## src/rtl/bit_serializer_pkg.sv

```systemverilog
// Shared constants for the lab's FSM blocks: state encodings and default word width.
// No ports; imported by bit_serializer.
package bit_serializer_pkg;

  // State encodings are fixed so that other blocks decoding state stay compatible.
  localparam logic [0:0] IDLE  = 1'b0;
  localparam logic [0:0] SHIFT = 1'b1;

  localparam int DEFAULT_WIDTH = 8;

endpackage

```

## src/rtl/bit_serializer.sv

```systemverilog
// Parallel-to-serial shifter: loads a WIDTH-bit word and emits it one bit per cycle on x,
// MSB or LSB first. Streams back-to-back when a new word is loaded during the final bit.
// Ports: clk/reset (async, active-high); load/din in; x, ready, busy, done, bit_idx, frames_sent out.
module bit_serializer
  import bit_serializer_pkg::*;
#(
  parameter int WIDTH     = DEFAULT_WIDTH,
  parameter bit MSB_FIRST = 1'b1
) (
  input  logic             clk,
  input  logic             reset,
  input  logic             load,
  input  logic [WIDTH-1:0] din,
  output logic             x,
  output logic             ready,
  output logic             busy,
  output logic             done,
  output logic [3:0]       bit_idx,
  output logic [7:0]       frames_sent
);

  localparam logic [3:0] LAST_IDX = 4'(WIDTH - 1);

  logic [0:0]       state;
  logic [WIDTH-1:0] sreg;
  logic [WIDTH-1:0] sreg_shifted;
  logic             accept;

  // The bit on x is always the outgoing end of the shift register, so x is a flop
  // output. The register is cleared when a word ends, which keeps x=0 while idle.
  generate
    if (MSB_FIRST) begin : g_msb
      assign x            = sreg[WIDTH-1];
      assign sreg_shifted = {sreg[WIDTH-2:0], 1'b0};
    end else begin : g_lsb
      assign x            = sreg[0];
      assign sreg_shifted = {1'b0, sreg[WIDTH-1:1]};
    end
  endgenerate

  assign busy   = (state == SHIFT);
  assign done   = busy && (bit_idx == LAST_IDX);
  // The final-bit cycle also accepts a load so consecutive words have no gap.
  assign ready  = !busy || done;
  assign accept = load && ready;

  always_ff @(posedge clk or posedge reset) begin
    if (reset) begin
      state   <= IDLE;
      sreg    <= '0;
      bit_idx <= 4'd0;
    end else if (accept) begin
      state   <= SHIFT;
      sreg    <= din;
      bit_idx <= 4'd0;
    end else if (done) begin
      state   <= IDLE;
      sreg    <= '0;
      bit_idx <= 4'd0;
    end else if (busy) begin
      sreg    <= sreg_shifted;
      bit_idx <= bit_idx + 4'd1;
    end
  end

  // Counts words whose final bit went out; wraps naturally at 8 bits.
  always_ff @(posedge clk or posedge reset) begin
    if (reset) begin
      frames_sent <= 8'd0;
    end else if (done) begin
      frames_sent <= frames_sent + 8'd1;
    end
  end

endmodule

```

## config.mk

```make
export PLATFORM = ihp-sg13g2
export DESIGN_NAME = bit_serializer
export DESIGN_NICKNAME = d
export VERILOG_FILES = /design/src/rtl/bit_serializer_pkg.sv /design/src/rtl/bit_serializer.sv
export SDC_FILE = /design/constraint.sdc
export NUM_CORES = 1
export LEC_CHECK = 0
export BUFFER_PORTS_ARGS = -buffer_cell sg13g2_buf_2
export CELL_PAD_IN_SITES_DETAIL_PLACEMENT = 0
export CELL_PAD_IN_SITES_GLOBAL_PLACEMENT = 1
export CORE_UTILIZATION = 44
export DETAILED_ROUTE_END_ITERATION = 8
export GPL_TIMING_DRIVEN = 0
export HOLD_SLACK_MARGIN = 0.06
export PLACE_DENSITY = 0.88
export SYNTH_ARGS = -nofsm -noshare
export SYNTH_HDL_FRONTEND = slang
export SYNTH_SLANG_ARGS = --single-unit
```

## constraint.sdc

```tcl
create_clock -name clk -period 1.7 [get_ports clk]
set_input_delay 0.085 -clock clk [delete_from_list [all_inputs] [get_ports clk]]
set_output_delay 0.085 -clock clk [all_outputs]
set_load 0.02 [all_outputs]
```

==> metrics.txt <==
Clock Tree Buf Depth=2; Final Cycle Share=0.676; Slew HR=0.883; final std cells w/o fill=141; Final Hold Vio Count=0; commonest cells after routing, fill and taps aside=buf_2 (31), dfrbpq_1 (21), o21ai_1 (17), inv_1 (14), nand2_1 (12); # Post-CTS Setup Buffers=0; # Taps=0; core area=0.00383 mm2; max-fanout violation count=0; diode count=0; synth unique cells=19; fill cell total of the finished layout=roughly 220; CTS tree=built; total clock buffers created by CTS=5; Placed Cells=132; max-slew violations=0; WP data required=1.62 ns; Initial Util=0.468; worst setup path category=reg2out; synthesized area per cell=17.7 um2; First DRT Iteration DRCs=55; clock transition at the registers of the reported paths=0.07 ns; share of cells above drive strength 1=0.234; Area Growth Syn to Fin=19.5%; first-pass GRT wire length=around 5.4 mm; final WL=3.28 mm; clock skew=0.00689 ns; Die Wd=~99 um; total power=1.56 mW; P_leak=~110 nW; grt total ovfl=0; # nets final=151; cells on worst reg2reg path=4; Worst Hold Class=in2reg; Detail Placement HPWL=2.55 mm; # port buffers=26; Syn Nets=112; die footprint=~0.0098 mm2; drt wl/cell=~23 um; final setup fails=0; cell area after synthesis=0.00179 mm2; GPL Wtd Cong=0.493; leading area contributor after synthesis=dfrbpq_1; top post-synthesis cells by area=dfrbpq_1 (57%), o21ai_1 (8.6%), nand2_1 (4.9%), a22oi_1 (4.2%), xnor2_1 (4.0%); boundary pin count=27; CP arrival=between 1 and 1.5 ns; sequential fraction of the synthesis area=0.574; post-layout util=0.559; post-route cell area=0.00214 mm2; Die Ht=98.8 um; final setup TNS=0 ns; max-cap violation count=0; CP Max Fanout=7; total track usage=0.0525; length of the first detailed-routing pass in iterations=4; vias in the first global route=~850; top-area cell type share of the netlist area=0.574; most common cell after layout, fill and taps aside=buf_2; Skew-Pair Late Insertion Delay=approximately 0.2 ns; status=complete, no violations; Hold Path Depth=3; H-tree depth=2; fin crit period=1.15 ns; pwr dens=730 mW/mm2; largest net degree at the start of global routing=9; drt drc=0; initial antenna violation count=0; yosys warns=1; RSZ-0062 raised after global routing=false; Sink Count=21; Routed Antenna Nets=0; Slew @ Worst Pin=0.294 ns; Syn Inst Count=between 100 and 150; FF+latch count, synth=21; Post-CTS Hold Fix Bufs=1; placed inst area=0.00206 mm2; via count=a little under 800; root buf cell=buf_2; cts repair resizes=0; Fmax=870 MHz; DR vias/cell=around 5.5; Cell Rows=16; Startpoint Class=flop; peak supply drop=approximately 12 mV; Crit. End Element=output pin
per-layer routing:
metal   vias to the layer above  GRT usage  wire, um
Metal5                        -          0         0
Metal1                      444          -         -
Metal2                      317      0.132      1760
Metal3                        9     0.0836      1490
Metal4                        0          0        26
power breakdown:
group | total [mW] | switching (mW) | internal (mW)
Sequential | 0.981 | 0.0921 | 0.888
Combinational | 0.413 | 0.244 | 0.169
Clock | 0.170 | 0.106 | 0.0640
Total | 1.56 | 0.442 | 1.12
cell usage after synthesis:
cell and instances:
nand4_1 1, o21ai_1 17, buf_1 2, nand3_1 6, nor2_1 1, a21oi_1 4
a22oi_1 7, xor2_1 5, nor3_1 1, inv_1 11, xnor2_1 5, nand2_1 12
nor4_2 1, dfrbpq_1 21, and2_1 2, nor3_2 1, mux2_1 1, nand2b_1 1
and3_1 2
worst max-delay path: stages, from the launching register on:
cell and delay [ns]:
dfrbpq_1 0.26, nand3_1 0.22, nor2_1 0.22, buf_2 0.16
through the flow:
stage,hold WS [ns],setup WS [ns]
after detailed placement,0.256,0.597
final,0.0873,0.551
after CTS,0.0835,0.541
after global routing,0.0648,0.411
after global placement,0.256,0.630
after floorplan,0.181,0.555
registers in the layout, summed over array words and instances, names as in the netlist:
signal	cells
sreg	8
bit_idx	4
frames_sent	8
busy	1
worst paths after layout:
kind | from | endpoint | slack (ns)
worst max-delay path | bit_idx[0] | done | 0.55
worst min-delay path | din[1] | sreg[1] | 0.09
worst max register to register | bit_idx[0] | frames_sent[2] | 0.59
worst min register to register | frames_sent[7] | frames_sent[7] | 0.29
max in group asynchronous | reset | frames_sent[6] | 1.13
min in group asynchronous | reset | sreg[6] | 0.28
layout make-up:
type / instances / area, um2 / share of cell area
Clock buffer: 5 / 45.4 / 0.0212
Buffer: 2 / 14.5 / 0.00677
Multi-Input combinational cell: 67 / 689 / 0.322
Clock inverter: 3 / 16.3 / 0.00762
Timing Repair Buffer: 32 / 288 / 0.135
Inverter: 11 / 59.9 / 0.0279
Sequential cell: 21 / 1030 / 0.480
kinds of logic after synthesis:
family                 Yosys count  synth area share
AO/OA/AOI/OAI                   28             0.149
AND/OR/NAND/NOR                 28             0.145
multiplexers                     1            0.0101
flip-flops                      21             0.574
XOR/XNOR                        10            0.0810
buffers and inverters           13            0.0415
Power figures use the tool's default switching activity.
